### src/rtl/adc16dv160_input_read.sv
// AXI4-Lite read channel for the adc16dv160_input register block: config readback, sticky status, ID.
// Optional: ADC16DV160_INPUT_RD_SLVERR_EN makes unmapped reads return SLVERR instead of OKAY.
module adc16dv160_input_read #(
   parameter logic [31:0] ID_VALUE = 32'hAD16_0001
) (
   input  logic        ACLK,
   input  logic        ARESETN,
   input  logic [31:0] ARADDR,
   input  logic        ARVALID,
   output logic        ARREADY,
   output logic [31:0] RDATA,
   output logic [1:0]  RRESP,
   output logic        RVALID,
   input  logic        RREADY,
   input  logic [31:0] dsize,
   input  logic        cr_test,
   input  logic        cr_rt,
   input  logic        cr_ls,
   input  logic [15:0] ls_thr,
   input  logic [31:0] ls_n,
   input  logic        st_busy,
   input  logic        st_done_set,
   input  logic        st_ovf_set,
   output logic [1:0]  o_dbg_state
);

   localparam logic [7:0] AXI_ADDR_CR     = 8'h00;
   localparam logic [7:0] AXI_ADDR_DSIZE  = 8'h04;
   localparam logic [7:0] AXI_ADDR_LS_THR = 8'h08;
   localparam logic [7:0] AXI_ADDR_LS_N   = 8'h0C;
   localparam logic [7:0] AXI_ADDR_SR     = 8'h10;
   localparam logic [7:0] AXI_ADDR_ID     = 8'h14;

   localparam logic [1:0] RESP_OKAY   = 2'b00;
   localparam logic [1:0] RESP_SLVERR = 2'b10;

   typedef enum logic [1:0] {
      S0 = 2'd0,
      S1 = 2'd1,
      S2 = 2'd2
   } state_t;

   // Handshake: AR completes on the S1 cycle (ARREADY high while ARVALID is held);
   // R completes on the first S2 cycle with RREADY high. RDATA/RRESP are frozen in S2.
   state_t      r_state;
   state_t      w_next_state;
   logic [31:0] r_rdata;
   logic [1:0]  r_rresp;
   logic        r_done;
   logic        r_ovf;
   logic [31:0] w_rdata;
   logic [1:0]  w_rresp;
   logic        w_sr_clr;
   logic        w_unused;

   assign w_unused = ^ARADDR[31:8];

   always_ff @(posedge ACLK or negedge ARESETN) begin
      if (!ARESETN) begin
         r_state <= S0;
      end else begin
         r_state <= w_next_state;
      end
   end

   always_comb begin
      w_next_state = r_state;
      case (r_state)
         S0:      if (ARVALID) w_next_state = S1;
         S1:      w_next_state = S2;
         S2:      if (RREADY) w_next_state = S0;
         default: w_next_state = S0;
      endcase
   end

   always_comb begin
      ARREADY = 1'b0;
      RVALID  = 1'b0;
      case (r_state)
         S1:      ARREADY = 1'b1;
         S2:      RVALID  = 1'b1;
         default: ;
      endcase
   end

   always_comb begin
      w_rdata = 32'h0;
      w_rresp = RESP_OKAY;
      case (ARADDR[7:0])
         AXI_ADDR_CR:     w_rdata = {28'h0, cr_ls, cr_rt, cr_test, 1'b0};
         AXI_ADDR_DSIZE:  w_rdata = dsize;
         AXI_ADDR_LS_THR: w_rdata = {16'h0, ls_thr};
         AXI_ADDR_LS_N:   w_rdata = ls_n;
         AXI_ADDR_SR:     w_rdata = {29'h0, r_ovf, r_done, st_busy};
         AXI_ADDR_ID:     w_rdata = ID_VALUE;
         default: begin
`ifdef ADC16DV160_INPUT_RD_SLVERR_EN
            w_rresp = RESP_SLVERR;
`else
            w_rresp = RESP_OKAY;
`endif
         end
      endcase
   end

   always_ff @(posedge ACLK or negedge ARESETN) begin
      if (!ARESETN) begin
         r_rdata <= 32'h0;
         r_rresp <= RESP_OKAY;
      end else if (r_state == S1) begin
         r_rdata <= w_rdata;
         r_rresp <= w_rresp;
      end
   end

   // A set pulse coinciding with the clear wins, so the event is seen by the next SR read.
   assign w_sr_clr = (r_state == S1) && (ARADDR[7:0] == AXI_ADDR_SR);

   always_ff @(posedge ACLK or negedge ARESETN) begin
      if (!ARESETN) begin
         r_done <= 1'b0;
         r_ovf  <= 1'b0;
      end else begin
         r_done <= st_done_set | (r_done & ~w_sr_clr);
         r_ovf  <= st_ovf_set  | (r_ovf  & ~w_sr_clr);
      end
   end

   assign RDATA       = r_rdata;
   assign RRESP       = r_rresp;
   assign o_dbg_state = r_state;

endmodule

### config.mk
export PLATFORM = asap7
export DESIGN_NAME = adc16dv160_input_read
export DESIGN_NICKNAME = d
export VERILOG_FILES = /design/src/rtl/adc16dv160_input_read.sv
export SDC_FILE = /design/constraint.sdc
export NUM_CORES = 1
export LEC_CHECK = 0
export ABC_AREA = 1
export BUFFER_PORTS_ARGS = -buffer_cell BUFx2_ASAP7_75t_R
export CAP_MARGIN = 30
export CORE_MARGIN = 1
export CORE_UTILIZATION = 42
export CORNER = TC
export CTS_CLUSTER_SIZE = 16
export DETAILED_ROUTE_END_ITERATION = 12
export PLACE_DENSITY = 0.76
export SYNTH_ARGS = -nofsm -noshare
export SYNTH_HDL_FRONTEND = slang
export SYNTH_SLANG_ARGS = --single-unit
### constraint.sdc
# times in ps, capacitances in fF
create_clock -name ACLK -period 260 [get_ports ACLK]
set_clock_uncertainty 10 [all_clocks]
set_input_delay 26 -clock ACLK [delete_from_list [all_inputs] [get_ports ACLK]]
set_output_delay 26 -clock ACLK [all_outputs]
set_load 5 [all_outputs]
### asap7_excerpts/config.mk
# Excerpt of asap7/config.mk
# The design's config.mk overrides what is set with ?=.
export DONT_USE_CELLS          = *x1p*_ASAP7* *xp*_ASAP7*
export DONT_USE_CELLS          += SDF* ICG*
export MIN_ROUTING_LAYER       ?= M2
export MIN_CLK_ROUTING_LAYER   ?= M4
export MAX_ROUTING_LAYER       ?= M7
### asap7_excerpts/tech.lef
# Excerpt of asap7/lef/asap7_tech_1x_201209.lef
LAYER M2
  TYPE ROUTING ;
  DIRECTION HORIZONTAL ;
  WIDTH 0.018 ;
  PITCH 0.045 0.036 ;
END M2
LAYER M3
  TYPE ROUTING ;
  DIRECTION VERTICAL ;
  PITCH 0.036 ;
  WIDTH 0.018 ;
END M3
LAYER M4
  TYPE ROUTING ;
  DIRECTION HORIZONTAL ;
  PITCH 0.048 ;
  WIDTH 0.024 ;
END M4
LAYER M5
  TYPE ROUTING ;
  DIRECTION VERTICAL ;
  PITCH 0.048 ;
  WIDTH 0.024 ;
END M5
LAYER M6
  TYPE ROUTING ;
  DIRECTION HORIZONTAL ;
  PITCH 0.064 ;
  WIDTH 0.032 ;
END M6
LAYER M7
  TYPE ROUTING ;
  DIRECTION VERTICAL ;
  PITCH 0.064 ;
  WIDTH 0.032 ;
  TYPE ROUTING ;
  DIRECTION VERTICAL ;
END M7
# Excerpt of asap7/lef/asap7sc7p5t_28_R_1x_220121a.lef
SITE asap7sc7p5t
  CLASS CORE ;
  SIZE 0.054 BY 0.270 ;
END asap7sc7p5t
### asap7_excerpts/setRC.tcl
# Excerpt of asap7/setRC.tcl
# Resistance in kohm and capacitance in fF, per um of wire. Final timing uses extracted values instead.
set_layer_rc -layer M2 -resistance 4.62311E-02 -capacitance 1.84542E-01
set_layer_rc -layer M3 -resistance 3.63251E-02 -capacitance 1.53955E-01
set_layer_rc -layer M4 -resistance 2.03083E-02 -capacitance 1.89434E-01
set_layer_rc -layer M5 -resistance 1.93005E-02 -capacitance 1.71593E-01
set_layer_rc -layer M6 -resistance 1.18619E-02 -capacitance 1.76146E-01
set_layer_rc -layer M7 -resistance 1.25311E-02 -capacitance 1.47030E-01
set_wire_rc -signal -resistance 3.23151E-02 -capacitance 1.73323E-01
set_wire_rc -clock -resistance 5.13971E-02 -capacitance 1.44549E-01
### asap7_excerpts/cells.lib
/* Excerpt of the cell library that the flow read, with its values unchanged. It holds, for a
   selection of cell families, the type with the most instances after synthesis (run 1). It also
   covers part of the worst setup path after synthesis (run 1). Some of that path's arcs have their
   delay table, in full. Of an arc's conditions, only those that set its delay on the path are kept.
   Units and nominal conditions, the same in each file, are given once. Everything else is left out.
   */
/* asap7/lib/NLDM/asap7sc7p5t_AO_RVT_TT_nldm_211120.lib.gz */
library (asap7sc7p5t_AO_RVT_TT_nldm_211120) {
  delay_model : table_lookup;
  capacitive_load_unit (1,ff);
  leakage_power_unit : "1pW";
  time_unit : "1ps";
  voltage_unit : "1V";
  nom_temperature : 25;
  nom_voltage : 0.7;
  operating_conditions (PVT_0P7V_25C) {
    process : 1;
    temperature : 25;
    voltage : 0.7;
  }
  lu_table_template (delay_template_7x7_x1) {
    variable_1 : input_net_transition;
    variable_2 : total_output_net_capacitance;
  }
  cell (AOI21x1_ASAP7_75t_R) {
    area : 0.11664;
    pin (Y) {
      direction : output;
      function : "(!A1 * !B) + (!A2 * !B)";
      max_capacitance : 23.04;
      timing () {
        related_pin : "B";
        timing_sense : negative_unate;
        timing_type : combinational;
        when : "(A1 * !A2)";
        cell_fall (delay_template_7x7_x1) {
          index_1 ("5, 10, 20, 40, 80, 160, 320");
          index_2 ("0.36, 0.72, 1.44, 2.88, 5.76, 11.52, 23.04");
          values ( \
            "5.66255, 6.61559, 8.50153, 12.1318, 19.261, 33.4237, 61.4772", \
            "7.20458, 8.33107, 10.2108, 13.9394, 21.1245, 35.29, 63.1798", \
            "9.29622, 10.8268, 13.32, 17.3159, 24.5138, 38.6495, 66.651", \
            "12.1319, 14.1958, 17.6991, 23.159, 31.7754, 45.9512, 73.7929", \
            "15.9794, 18.7919, 23.5678, 31.1132, 42.687, 60.04, 88.3349", \
            "21.3126, 25.0905, 31.4873, 41.7535, 57.5629, 81.4215, 116.768", \
            "28.3117, 33.3363, 41.7719, 55.6859, 77.2908, 110.072, 158.361" \
          );
        }
      }
    }
    pin (A1) {
      direction : input;
      capacitance : 1.11252;
      rise_capacitance : 1.09883;
      fall_capacitance : 1.11252;
    }
    pin (A2) {
      direction : input;
      capacitance : 0.963289;
      rise_capacitance : 0.963289;
      fall_capacitance : 0.962465;
    }
    pin (B) {
      direction : input;
      capacitance : 1.13437;
      rise_capacitance : 1.13437;
      fall_capacitance : 1.1324;
    }
  }
  cell (AOI22x1_ASAP7_75t_R) {
    area : 0.1458;
    leakage_power () {
      value : 176.342;
    }
    pin (Y) {
      direction : output;
      function : "(!A1 * !B1) + (!A1 * !B2) + (!A2 * !B1) + (!A2 * !B2)";
      max_capacitance : 46.08;
    }
    pin (A1) {
      direction : input;
      capacitance : 1.07125;
      rise_capacitance : 1.07125;
      fall_capacitance : 1.05369;
    }
    pin (A2) {
      direction : input;
      capacitance : 1.20547;
      rise_capacitance : 1.20541;
      fall_capacitance : 1.20547;
    }
    pin (B1) {
      direction : input;
      capacitance : 0.977455;
      rise_capacitance : 0.977455;
      fall_capacitance : 0.976512;
    }
    pin (B2) {
      direction : input;
      capacitance : 1.12135;
      rise_capacitance : 1.10734;
      fall_capacitance : 1.12135;
    }
  }
}
/* asap7/lib/NLDM/asap7sc7p5t_INVBUF_RVT_TT_nldm_220122.lib.gz */
library (asap7sc7p5t_INVBUF_RVT_TT_nldm_211120) {
  cell (INVx1_ASAP7_75t_R) {
    area : 0.04374;
    leakage_power () {
      value : 51.1588;
    }
    pin (Y) {
      direction : output;
      function : "!A";
      max_capacitance : 46.08;
    }
    pin (A) {
      direction : input;
      capacitance : 0.619928;
      rise_capacitance : 0.619928;
      fall_capacitance : 0.619647;
    }
  }
}
/* asap7/lib/NLDM/asap7sc7p5t_SEQ_RVT_TT_nldm_220123.lib */
library (asap7sc7p5t_SEQ_RVT_TT_nldm_220123) {
  lu_table_template (delay_template_7x7) {
    variable_1 : input_net_transition;
    variable_2 : total_output_net_capacitance;
  }
  cell (DFFASRHQNx1_ASAP7_75t_R) {
    area : 0.37908;
    leakage_power () {
      value : 288.555;
    }
    pin (QN) {
      direction : output;
      function : "IQN";
      max_capacitance : 46.08;
      timing () {
        related_pin : "CLK";
        timing_sense : non_unate;
        timing_type : rising_edge;
        cell_fall (delay_template_7x7) {
          index_1 ("5, 10, 20, 40, 80, 160, 320");
          index_2 ("0.72, 1.44, 2.88, 5.76, 11.52, 23.04, 46.08");
          values ( \
            "52.3163, 58.133, 67.2161, 80.6453, 102.26, 141.037, 216.121", \
            "54.0278, 59.8579, 68.9454, 82.3745, 103.994, 142.767, 217.848", \
            "57.3852, 63.2169, 72.3062, 85.7377, 107.359, 146.133, 221.215", \
            "63.0432, 68.8819, 77.9739, 91.4094, 113.046, 151.79, 226.828", \
            "71.2421, 77.1001, 86.1947, 99.6339, 121.274, 160.028, 235.072", \
            "82.509, 88.3227, 97.4044, 110.844, 132.466, 171.227, 246.26", \
            "97.6352, 103.419, 112.47, 125.896, 147.549, 186.348, 261.403" \
          );
        }
      }
    }
    pin (CLK) {
      direction : input;
      capacitance : 0.462899;
      rise_capacitance : 0.462899;
      fall_capacitance : 0.461096;
    }
    pin (D) {
      direction : input;
      capacitance : 0.561679;
      rise_capacitance : 0.561679;
      fall_capacitance : 0.558755;
    }
    pin (RESETN) {
      direction : input;
      capacitance : 0.73979;
      rise_capacitance : 0.73979;
      fall_capacitance : 0.737324;
    }
    pin (SETN) {
      direction : input;
      capacitance : 1.07945;
      rise_capacitance : 1.07724;
      fall_capacitance : 1.07945;
    }
    ff (IQN,IQNN) {
      clear : "!SETN";
      clocked_on : "CLK";
      next_state : "!D";
      preset : "!RESETN";
    }
  }
}
/* asap7/lib/NLDM/asap7sc7p5t_SIMPLE_RVT_TT_nldm_211120.lib.gz */
library (asap7sc7p5t_SIMPLE_RVT_TT_nldm_211120) {
  cell (NAND2x1_ASAP7_75t_R) {
    area : 0.08748;
    leakage_power () {
      value : 91.2355;
    }
    pin (Y) {
      direction : output;
      function : "(!A) + (!B)";
      max_capacitance : 46.08;
    }
    pin (A) {
      direction : input;
      capacitance : 0.990183;
      rise_capacitance : 0.990183;
      fall_capacitance : 0.953971;
    }
    pin (B) {
      direction : input;
      capacitance : 0.990331;
      rise_capacitance : 0.988843;
      fall_capacitance : 0.990331;
    }
  }
}
# == Word level (Yosys, flattened, before mapping) ==
# Index checks and enable logic that the tools add are counted.
# totals
latchBits,0
ff_bits,36
ram_bits,0
mem_bits_ro,0
elab_cells,28
n_memories,0
# classes
div_mod_pow,0
magnitude_cmp,0
multipliers,0
mux,6
n_addsub,0
bitwise_logic,5
shifts,0
n_reduce_logical,4
eq_ne,9
# op_table
operator,n
case mux 32 bit (6 select lines),1
"equality test 8 x 4 -> 1 bit, second input constant",2
"equality test 8 x 5 -> 1 bit, second input constant",2
"equality test 8 x 3 -> 1 bit, second input constant",1
logical NOT 8 bit,1
case mux 2 bit (3 select lines),1
two-way mux 2 bit,2
"!= test 2 bit, second input constant",2
bitwise AND 1 bit,2
"equality test 2 x 1 -> 1 bit, second input constant",1
"equality test 2 bit, second input constant",1
logical NOT 2 bit,1
two-way mux 1 bit,2
bitwise OR 1 bit,2
AND reduction 2 bit,1
logical AND 1 bit,1
NOT 1 bit,1

# == Logic depth before layout (Yosys ltp) ==
# Gate-level depths: netlist (run 1).
# depth
ltp_word,5
depth_mapped,8
depth_no_buf,7

# == Worst setup path before layout (run 1) ==
# No wires, ideal clock.
# synth_path
kind,flip-flop to flip-flop
from,register r_state[1] (netlist: o_dbg_state[1])
to,register r_rdata[2] (netlist: RDATA[2])
t_required_ps,225.2
t_arrival_ps,225.9
setup_time_ps,24.8
path_stages_with_launch,7
setup_slack_ps,-0.8
cell_sequence,DFFASRHQNx1 > INVx2 > NOR2x2 > INVx2 > BUFx3 > AOI21x1 > AOI21x1
# synth_via
elab_chain_len,1
# synth_rtl
item,line_no,rtl
"start, declared",45,state_t r_state;
"start signal, assigned",62,r_state <= w_next_state;
equality test 2 x 1 -> 1 bit,110,end else if (r_state == S1) begin
"end signal, assigned",111,r_rdata <= w_rdata;
"end, declared",47,logic [31:0] r_rdata;
# No other way between the ends.
# A chain may end at the register's enable or synchronous reset.

# == Worst setup path in the final report (run 1) ==
# layout_path
from,register r_state[1] (netlist: o_dbg_state[1])
to,register r_rdata[23] (netlist: RDATA[23])
# The elaborated chain is that of the path after synthesis.

# == Use of the excerpt's cells after synthesis (run 1) ==
# synth_cell_usage
cell,n,area_um2
INVx1,49,2.143
AOI22x1,40,5.832
DFFASRHQNx1,36,13.647
AOI21x1,36,4.199
NAND2x1,30,2.624
other types (16),63,6.809
all cells,254,35.254

# == Worst setup path after synthesis (run 1), arc by arc ==
# No wires, ideal clock.
# synth_launch
kind,flip-flop to flip-flop
launch_clk_at_ps,0.0
# synth_arcs
cell,arc,edge_in_out,in_slew_ps,fanout,load_fF,arc_delay_ps
DFFASRHQNx1,CLK->QN,rise->fall,0.0,3,2.78,64.9
INVx2,A->Y,fall->rise,37.5,2,7.05,29.5
NOR2x2,B->Y,rise->fall,37.7,9,12.61,37.6
INVx2,A->Y,fall->rise,51.8,6,5.03,28.7
BUFx3,A->Y,rise->rise,33.7,10,11.13,38.0
AOI21x1,B->Y,rise->fall,36.7,1,1.11,15.5
AOI21x1,A1->Y,fall->rise,17.4,1,0.56,11.8
# synth_capture
t_arrival_ps,225.9
t_required_ps,225.2
setup_slack_ps,-0.8

==> results.toml, run 1 <==
[sta]
worst_pin_slew_ps = 168
rsz0062_at_grt = "yes"
holdWs_ps = 1.25
max_freq_mhz = 3930
hold_violations = 0
period_needed_ps = 255
tns_ps = 0
setup_viol = 0
slew_violations = 0
slew_headroom_pct = 47.6
period_share_pct = 98.0

[cells_and_area]
final_cell_mix = "289 x BUFx2, 49 x INVx1, 40 x AOI22x1"
area_growth_pct = 70.5
regArea_um2 = 13.6
layoutNonFillerInstCount = 644
final_layout_size_suffix_gt1_share_pct = 54.5
final_util_pct = 73.9
diodes = 0
final_nets = 699
multiInputGateArea_um2 = 17.8
nFillCells = 405
final_common_cell = "BUFx2"

[worst_setup_path]
r2r_slack_ps = 5
worstPathRequired_ps = 289
reg2reg_depth = 8
critPathLaunchType = "flop"
crit_type = "reg -> reg"
worstReg2RegStart = "o_dbg_state[1]$_DFFE_PN0P_"
cp.buffers_inverters = 5
crit_arrival_ps = 284
cp_top_family = "buffers and inverters"
slowest_delay_ps = 70
worstPathCellList = "INVx2 > NOR2x2 > BUFx3 > INVx3 > BUFx6f > AOI21x1 > AOI22x1 > BUFx2"
reg2reg_to = "RDATA[23]$_DFFE_PN0P_"
cpMaxStageDelayCell = "DFFASRHQNx1"
critPathMaxFanout = 17
cp-end-kind = "flop"

[cts]
htree_num_levels = 2
cts.path.max_buffers = 2
numCtsBuffers = 5
clkLatencyLatePin_ps = 51
cts_tree = "built"
clockRootBuffer = "BUFx2"
clk_pin_slew_ps = 33
clock_sinks = 36

[status]
status = "finished clean"

[detailed_routing]
wl_per_cell_um = 1.62
vias = 3615
drt_iter0_markers = 104
antenna_left = 0
drtPass1Iterations = 4
vias_per_cell = 5.61
routed_wl_um = 1040
route.detailed.drc = 0

[yosys]
synth-seq-cells = 36
avgSynthCellArea_um2 = 0.139
synth_cell_types = 21
synth_cells = 254
yosys_warnings = 1
synth_area_um2 = 35.3
ys_seq_area_share_pct = 38.7

[min_path]
hold_path.class = "in -> async"

[global_routing]
grtUsagem4_pct = 2.82
track_usage_pct = 9.50
top_usage_layer = "M3"
gr-usage-m2_pct = 18.5
grt_overflow = 0
grt_pass1_vias = 3572
grt_pass1_wl_um = 1540
gr-usage-m3_pct = 20.3
grt_start_max_net_pins = 37

[floorplanning]
dieWidth_um = 11.2
start_util_pct = 43.4
die_h_um = 11.2
die_area_um2 = 125
row_count = 33
ioPinCount = 160
coreArea_um2 = 81.3

[placed_design]
place_hpwl_um = 680
io_buffers = 133
place_congestion = 0.524
place_inst = 484

[flow_run]
max_cap_violations = 0

[power]
power.total_mw = 1.11
leakagePower_nw = 45.0
powerDensity_nw_per_um2 = 18500
ir_worst_vdd_mv = 6.62
==> logic make-up after synthesis <==
group | Yosys count | share of synthesized area (%)
flops | 36 | 38.7
buf+inv | 66 | 10.5
simple gates | 70 | 20.8
other cells | 2 | 0.248
compound gates | 80 | 29.7
==> worst reg2reg max path, stage delays in order (launching register included) <==
cell and delay [ps]:
DFFASRHQNx1 70, INVx2 18, NOR2x2 12, BUFx3 28, INVx3 16, BUFx6f 31
AOI21x1 20, AOI22x1 17, BUFx2 21
==> what timing repair did <==
action                                 4_1_cts  5_1_grt
endpoints found under the hold margin       72       65
resized for setup                            0        3
hold buffers                               103       47
setup buffers                                2        0
setup endpoints to repair                    1       19
==> worst max path at each step <==
stage                          startpoint               endpoint  slack, ps  depth (start not counted)
4_1_cts        o_dbg_state[1]$_DFFE_PN0P_  RDATA[16]$_DFFE_PN0P_          5                          8
2_1_floorplan  o_dbg_state[1]$_DFFE_PN0P_   RDATA[2]$_DFFE_PN0P_          4                          6
6_report       o_dbg_state[1]$_DFFE_PN0P_  RDATA[23]$_DFFE_PN0P_          5                          8
3_5_place_dp                    ARADDR[0]   RDATA[9]$_DFFE_PN0P_         17                          7
3_3_place_gp                    ARADDR[0]   RDATA[9]$_DFFE_PN0P_         18                          7
5_1_grt        o_dbg_state[1]$_DFFE_PN0P_  RDATA[23]$_DFFE_PN0P_         -3                          8
==> registers in the layout (all words and copies together) (netlist names) <==
signal       cells
RDATA           32
o_dbg_state      2
r_done           1
r_ovf            1
==> metrics by stage <==
stage | worst slack, ps | instance area, um2
finish | 5.26 | 60.1
global route | -2.87 | 60.1
CTS | 4.74 | 56.6
detailed placement | 16.8 | 48.2
global placement | 17.5 | 48.2
floorplan | 4.27 | 36.8
==> where the power goes <==
part	switching [mW]	internal [mW]	total, mW
sequential	0.0554	0.283	0.338
combinational	0.387	0.291	0.678
clock	0.0555	0.0410	0.0965
total	0.498	0.615	1.11
==> synthesized netlist by cell type, drive strengths merged <==
cell type / number / area, um2
TIEHI: 1 / 0.0437
INV: 51 / 2.26
NAND3: 4 / 0.642
DFFASRHQN: 36 / 13.6
AO21: 1 / 0.0875
TIELO: 1 / 0.0437
BUF: 15 / 1.46
NAND2: 32 / 2.92
NOR2: 21 / 2.13
NOR3: 7 / 1.12
AOI21: 36 / 4.20
AND3: 3 / 0.262
AND2: 3 / 0.262
AOI22: 40 / 5.83
OAI21: 3 / 0.350
==> layout make-up <==
| cell class | instances | area share, % |
|---|---|---|
| inverter | 51 | 3.78 |
| tap | 66 | 3.20 |
| timing repair buffer | 295 | 36.7 |
| multi-input combinational | 150 | 29.6 |
| tie | 38 | 2.76 |
| clock inverter | 1 | 0.121 |
| sequential | 36 | 22.7 |
| clock buffer | 7 | 1.07 |
==> per-layer routing <==
metal | wire length, um | vias to the layer above
M2 | 313 | 1847
M4 | 106 | 77
M3 | 557 | 256
M6 | 0 | 0
M7 | 0 | -
M1 | - | 1435
M5 | 67 | 0
Power figures use the tool's default switching activity.
==> run 2, diff against run 1 <==
--- a/config.mk
+++ b/config.mk
@@ -5,7 +5,7 @@
 export SDC_FILE = /design/constraint.sdc
 export NUM_CORES = 1
 export LEC_CHECK = 0
-export ABC_AREA = 1
+export ABC_AREA = 0
 export BUFFER_PORTS_ARGS = -buffer_cell BUFx2_ASAP7_75t_R
 export CAP_MARGIN = 30
 export CORE_MARGIN = 1
@@ -13,7 +13,7 @@
 export CORNER = TC
 export CTS_CLUSTER_SIZE = 16
 export DETAILED_ROUTE_END_ITERATION = 12
-export PLACE_DENSITY = 0.76
+export PLACE_DENSITY = 0.78
 export SYNTH_ARGS = -nofsm -noshare
 export SYNTH_HDL_FRONTEND = slang
 export SYNTH_SLANG_ARGS = --single-unit
==> run 2 against run 1 <==
  * Count of clock-buffer cells in the layout rose by 1
  * Critical path type is now reg -> out
  * Hold slack better by 1.3 ps
  * Synthesized cell count fell by 14%
  * Non-clock buffer count down 62
  * Register-to-register slack gained 4 ps
==> results.toml, run 2 <==
[detailed_routing]
routed_wl_um = 942
drt_iter0_markers = 83
drtPass1Iterations = 5
vias = 3281
vias_per_cell = 6.04
antenna_left = 0
route.detailed.drc = 0
wl_per_cell_um = 1.73

[cells_and_area]
diodes = 0
final_nets = 600
area_growth_pct = 60.8
largest_reg_flops = 32
final_cell_mix = "226 x BUFx2, 39 x INVx1, 36 x DFFASRHQNx1, 36 x TIEHIx1, 18 x AO21x1"
final_common_cell = "BUFx2"
layoutNonFillerInstCount = 543
final_layout_size_suffix_gt1_share_pct = 61.4
multiInputGateArea_um2 = 15.0
nFillCells = 392
regArea_um2 = 13.6

[global_routing]
track_usage_pct = 9.60
grt_pass1_wl_um = 1410
grt_pass1_vias = 3222
grt_overflow = 0
grt_start_max_net_pins = 37

[floorplanning]
dieWidth_um = 10.8
row_count = 32
die_area_um2 = 117
coreArea_um2 = 75.6
die_h_um = 10.8
ioPinCount = 160
start_util_pct = 43.2

[placed_design]
place_congestion = 0.550
io_buffers = 133
place_hpwl_um = 635
place_inst = 442

[cts]
cts.path.max_buffers = 2
numCtsBuffers = 5
clk_pin_slew_ps = 36
clkLatencyLatePin_ps = 54
clock_sinks = 36
cts_tree = "built"
clockRootBuffer = "BUFx2"
htree_num_levels = 2

[worst_setup_path]
critPathMaxFanout = 2
worstPathRequired_ps = 224
crit_arrival_ps = 214
crit_type = "reg -> out"
critPathLaunchType = "flop"
cp-end-kind = "output port"

[min_path]
hold_path.class = "in -> async"

[power]
leakagePower_nw = 38.7
ir_worst_vdd_mv = 5.52
powerDensity_nw_per_um2 = 21100

[sta]
slew_violations = 0
setup_viol = 0
rsz0062_at_grt = "no"
worst_pin_slew_ps = 162
slew_headroom_pct = 49.2
tns_ps = 0
max_freq_mhz = 3990
period_needed_ps = 250
hold_violations = 0
period_share_pct = 96.3

[yosys]
yosys_warnings = 1
avgSynthCellArea_um2 = 0.149
synth_top_area_cell = "DFFASRHQNx1"
synth_cells = 219
synth_top_area_share_pct = 41.8
yosys-top-cells-area = "DFFASRHQNx1 42%, OA22x2 7.1%, INVx1 5.2%"
synth_cell_types = 32
ys_seq_area_share_pct = 41.8
async_flop_share_pct = 100
synth-seq-cells = 36
synth_area_um2 = 32.6
yosysMostFrequentCell = "INVx1"
synth_top_cells_by_count = "39 x INVx1, 36 x DFFASRHQNx1, 18 x AO21x1"
ys.flop_type = "DFFASRHQNx1"

[flow_run]
max_cap_violations = 0

[status]
status = "finished clean"
-- run 2: repair_timing --
| action | 4_1_cts | 5_1_grt |
|---|---|---|
| resized for setup | 2 | 2 |
| hold buffers | 69 | 21 |
| setup buffers | 2 | 1 |
| pin swaps | 0 | 1 |
| hold endpoints to repair | 72 | 11 |
| endpoints found under the setup margin | 1 | 2 |
-- run 2: kinds of logic (layout without fill, tap and decap cells) --
family,Yosys count,after routing,share of synthesized area [%]
AO/OA/AOI/OAI,88,88,34.9
other,2,38,0.268
flip-flops,36,36,41.8
AND/OR/NAND/NOR,34,34,11.0
buffers and inverters,59,283,12.0
-- run 2: layout make-up --
cell class / count / share of cell area, %
Inverter: 42 / 3.78
Timing Repair Buffer: 233 / 33.0
Multi-Input combinational cell: 122 / 28.6
Tie cell: 38 / 3.17
Tap cell: 64 / 3.56
Clock buffer: 8 / 1.81
Sequential cell: 36 / 26.0
-- run 2: critical path, cell delays in order (launching register included) --
cell and delay (ps):
DFFASRHQNx1 76, BUFx3 28, INVx1 11, AND2x2 21, BUFx3 23
-- run 2: final timing paths --
path,startpoint,end,slack [ps],depth (start not counted)
min in group ACLK,dsize[27],RDATA[27]$_DFFE_PN0P_,5,4
hold / removal,ARESETN,RDATA[29]$_DFFE_PN0P_,3,2
setup reg to reg,o_dbg_state[0]$_DFFE_PN0P_,RDATA[21]$_DFFE_PN0P_,10,6
hold reg to reg,RDATA[2]$_DFFE_PN0P_,RDATA[2]$_DFFE_PN0P_,45,1
max in group asynchronous,ARESETN,RDATA[5]$_DFFE_PN0P_,200,2
setup / recovery,o_dbg_state[1]$_DFFE_PN0P_,RVALID,10,4
-- run 2: stage by stage --
stage,power (mW),area [um2],hold slack (ps),util (%),worst slack (ps)
2_1_floorplan,0.726,34.2,-5.16,-,19.8
3_3_place_gp,0.875,44.6,36.4,59.0,25.5
3_5_place_dp,0.881,44.6,36.7,59.0,24.3
4_1_cts,1.07,50.8,0.0761,67.2,6.84
5_1_grt,1.15,52.5,1.95,69.4,2.11
6_report,1.11,52.5,2.52,69.4,9.59
-- run 2: power by group --
group	internal [mW]	switching [mW]
sequential	0.283	0.0370
clock	0.0644	0.0558
combinational	0.314	0.353
total	0.661	0.446
-- run 2: metal layers --
layer	GRT usage (%)	up-vias	routed length, um
M1	-	1253	-
M2	19.6	1689	304
M3	18.6	263	438
M4	4.81	76	132
M5	4.26	0	67
M6	0	0	0
M7	0	-	0
==> run 3, diff against run 2 <==
--- a/config.mk
+++ b/config.mk
@@ -6,14 +6,13 @@
 export NUM_CORES = 1
 export LEC_CHECK = 0
 export ABC_AREA = 0
-export BUFFER_PORTS_ARGS = -buffer_cell BUFx2_ASAP7_75t_R
 export CAP_MARGIN = 30
-export CORE_MARGIN = 1
 export CORE_UTILIZATION = 42
 export CORNER = TC
 export CTS_CLUSTER_SIZE = 16
 export DETAILED_ROUTE_END_ITERATION = 12
-export PLACE_DENSITY = 0.78
+export DONT_BUFFER_PORTS = 1
 export SYNTH_ARGS = -nofsm -noshare
 export SYNTH_HDL_FRONTEND = slang
 export SYNTH_SLANG_ARGS = --single-unit
+export TNS_END_PERCENT = 50
==> run 3 against run 2 <==
  * Non-clock buffer count decreased by 102
  * Core utilization decreased by 10 points
  * Global-route usage decreased by 1.0 points
  * Register-to-register slack got worse by 7 ps
==> results.toml, run 3 (same netlist as run 2, synthesis figures left out) <==
[status]
status = "finished clean"

[detailed_routing]
routed_wl_um = 853
route.detailed.drc = 0
vias_per_cell = 6.30
vias = 2772
wl_per_cell_um = 1.94
drt_iter0_markers = 77
drtPass1Iterations = 4
antenna_left = 0

[placed_design]
place_congestion = 0.553
place_hpwl_um = 586
io_buffers = 0

[worst_setup_path]
worstPathCellList = "INVx2 > NAND2x1 > BUFx10 > AO221x1 > BUFx2 > OA21x2"
reg2reg_depth = 6
cp.buffers_inverters = 3
critPathMaxFanout = 30
crit_cells = 6
cpMaxStageDelayCell = "DFFASRHQNx1"
worstPathRequired_ps = 284
crit_type = "reg -> reg"
critPathLaunchType = "flop"
cp-end-kind = "flop"
crit_arrival_ps = 282
cp_top_family = "buffers and inverters"
slowest_delay_ps = 68

[cts]
clock_sinks = 36
clockRootBuffer = "BUFx2"
cts_tree = "built"
clkLatencyLatePin_ps = 51
numCtsBuffers = 5
htree_num_levels = 2
clk_pin_slew_ps = 30
cts.path.max_buffers = 2

[sta]
max_freq_mhz = 3880
setup_viol = 0
period_share_pct = 99.2
holdWs_ps = 2.96
slew_headroom_pct = 50.4
rsz0062_at_grt = "yes"
period_needed_ps = 258
tns_ps = 0
worst_pin_slew_ps = 159
hold_violations = 0
slew_violations = 0

[cells_and_area]
diodes = 0
final_nets = 498
final_cell_mix = "121 x BUFx2, 38 x INVx1, 36 x DFFASRHQNx1, 36 x TIEHIx1, 18 x AO21x1"
largest_reg_flops = 32
final_layout_size_suffix_gt1_share_pct = 50.8
area_growth_pct = 37.3
final_common_cell = "BUFx2"

[flow_run]
max_cap_violations = 0

[floorplanning]
die_h_um = 10.8
ioPinCount = 160
coreArea_um2 = 75.6
start_util_pct = 43.2
row_count = 32
die_area_um2 = 117
dieWidth_um = 10.8

[min_path]
hold_path.class = "in -> reg"
whs_path_depth = 4

[global_routing]
grt_pass1_vias = 2740
grt_pass1_wl_um = 1240
grt_start_max_net_pins = 37
track_usage_pct = 8.56
grt_overflow = 0

[power]
power.total_mw = 0.991
ir_worst_vdd_mv = 4.44
leakagePower_nw = 33.0
powerDensity_nw_per_um2 = 22100
run 3: worst paths after layout:
path / startpoint / end / slack [ps]
max: o_dbg_state[0]$_DFFE_PN0P_ / RDATA[22]$_DFFE_PN0P_ / 2
min: cr_test / RDATA[1]$_DFFE_PN0P_ / 3
max reg2reg: o_dbg_state[0]$_DFFE_PN0P_ / RDATA[22]$_DFFE_PN0P_ / 2
min reg2reg: RDATA[26]$_DFFE_PN0P_ / RDATA[26]$_DFFE_PN0P_ / 63
max in group asynchronous: ARESETN / r_ovf$_DFF_PN0_ / 197
min in group asynchronous: ARESETN / RDATA[13]$_DFFE_PN0P_ / 6
run 3: final cells by class:
| cell class | count | area, um2 |
|---|---|---|
| clock buffer | 7 | 0.642 |
| inverter | 42 | 2.00 |
| fill | 433 | 30.8 |
| timing repair buffer | 131 | 10.0 |
| tie | 38 | 1.66 |
| sequential | 36 | 13.6 |
| tap | 64 | 1.87 |
| multi-input combinational | 122 | 15.0 |
run 3: layer usage:
layer | vias to the layer above | global-route usage (%) | routed length, um
M7 | - | 0 | 0
M6 | 0 | 0 | 0
M5 | 0 | 4.30 | 76
M4 | 81 | 5.28 | 119
M3 | 222 | 16.6 | 391
M2 | 1421 | 16.0 | 265
M1 | 1048 | - | -
run 3: power breakdown:
part / internal (mW) / switching, mW
Combinational: 0.252 / 0.331
Clock: 0.0395 / 0.0502
Sequential: 0.283 / 0.0352
run 3: tightest hold or removal path: stages:
cell	delay (ps)
AOI21x1	8
OA21x2	20
AOI22x1	9
BUFx2	18
run 3: repair_timing:
item | in CTS | in global routing
setup endpoints to repair | 1 | 9
endpoints found under the hold margin | 72 | 14
gates resized for setup | 1 | 3
hold buffers | 101 | 14
cloned | 0 | 0
setup buffers | 2 | 5
run 3: through the flow:
step	setup WS [ps]	cell area, um2	std cells	utilization [%]
2_1_floorplan	19.8	34.2	255	-
3_3_place_gp	30.1	35.1	311	46.4
3_5_place_dp	30.4	35.1	311	46.4
4_1_cts	4.87	43.3	421	57.3
5_1_grt	-1.45	44.8	440	59.3
6_report	2.21	44.8	440	59.3
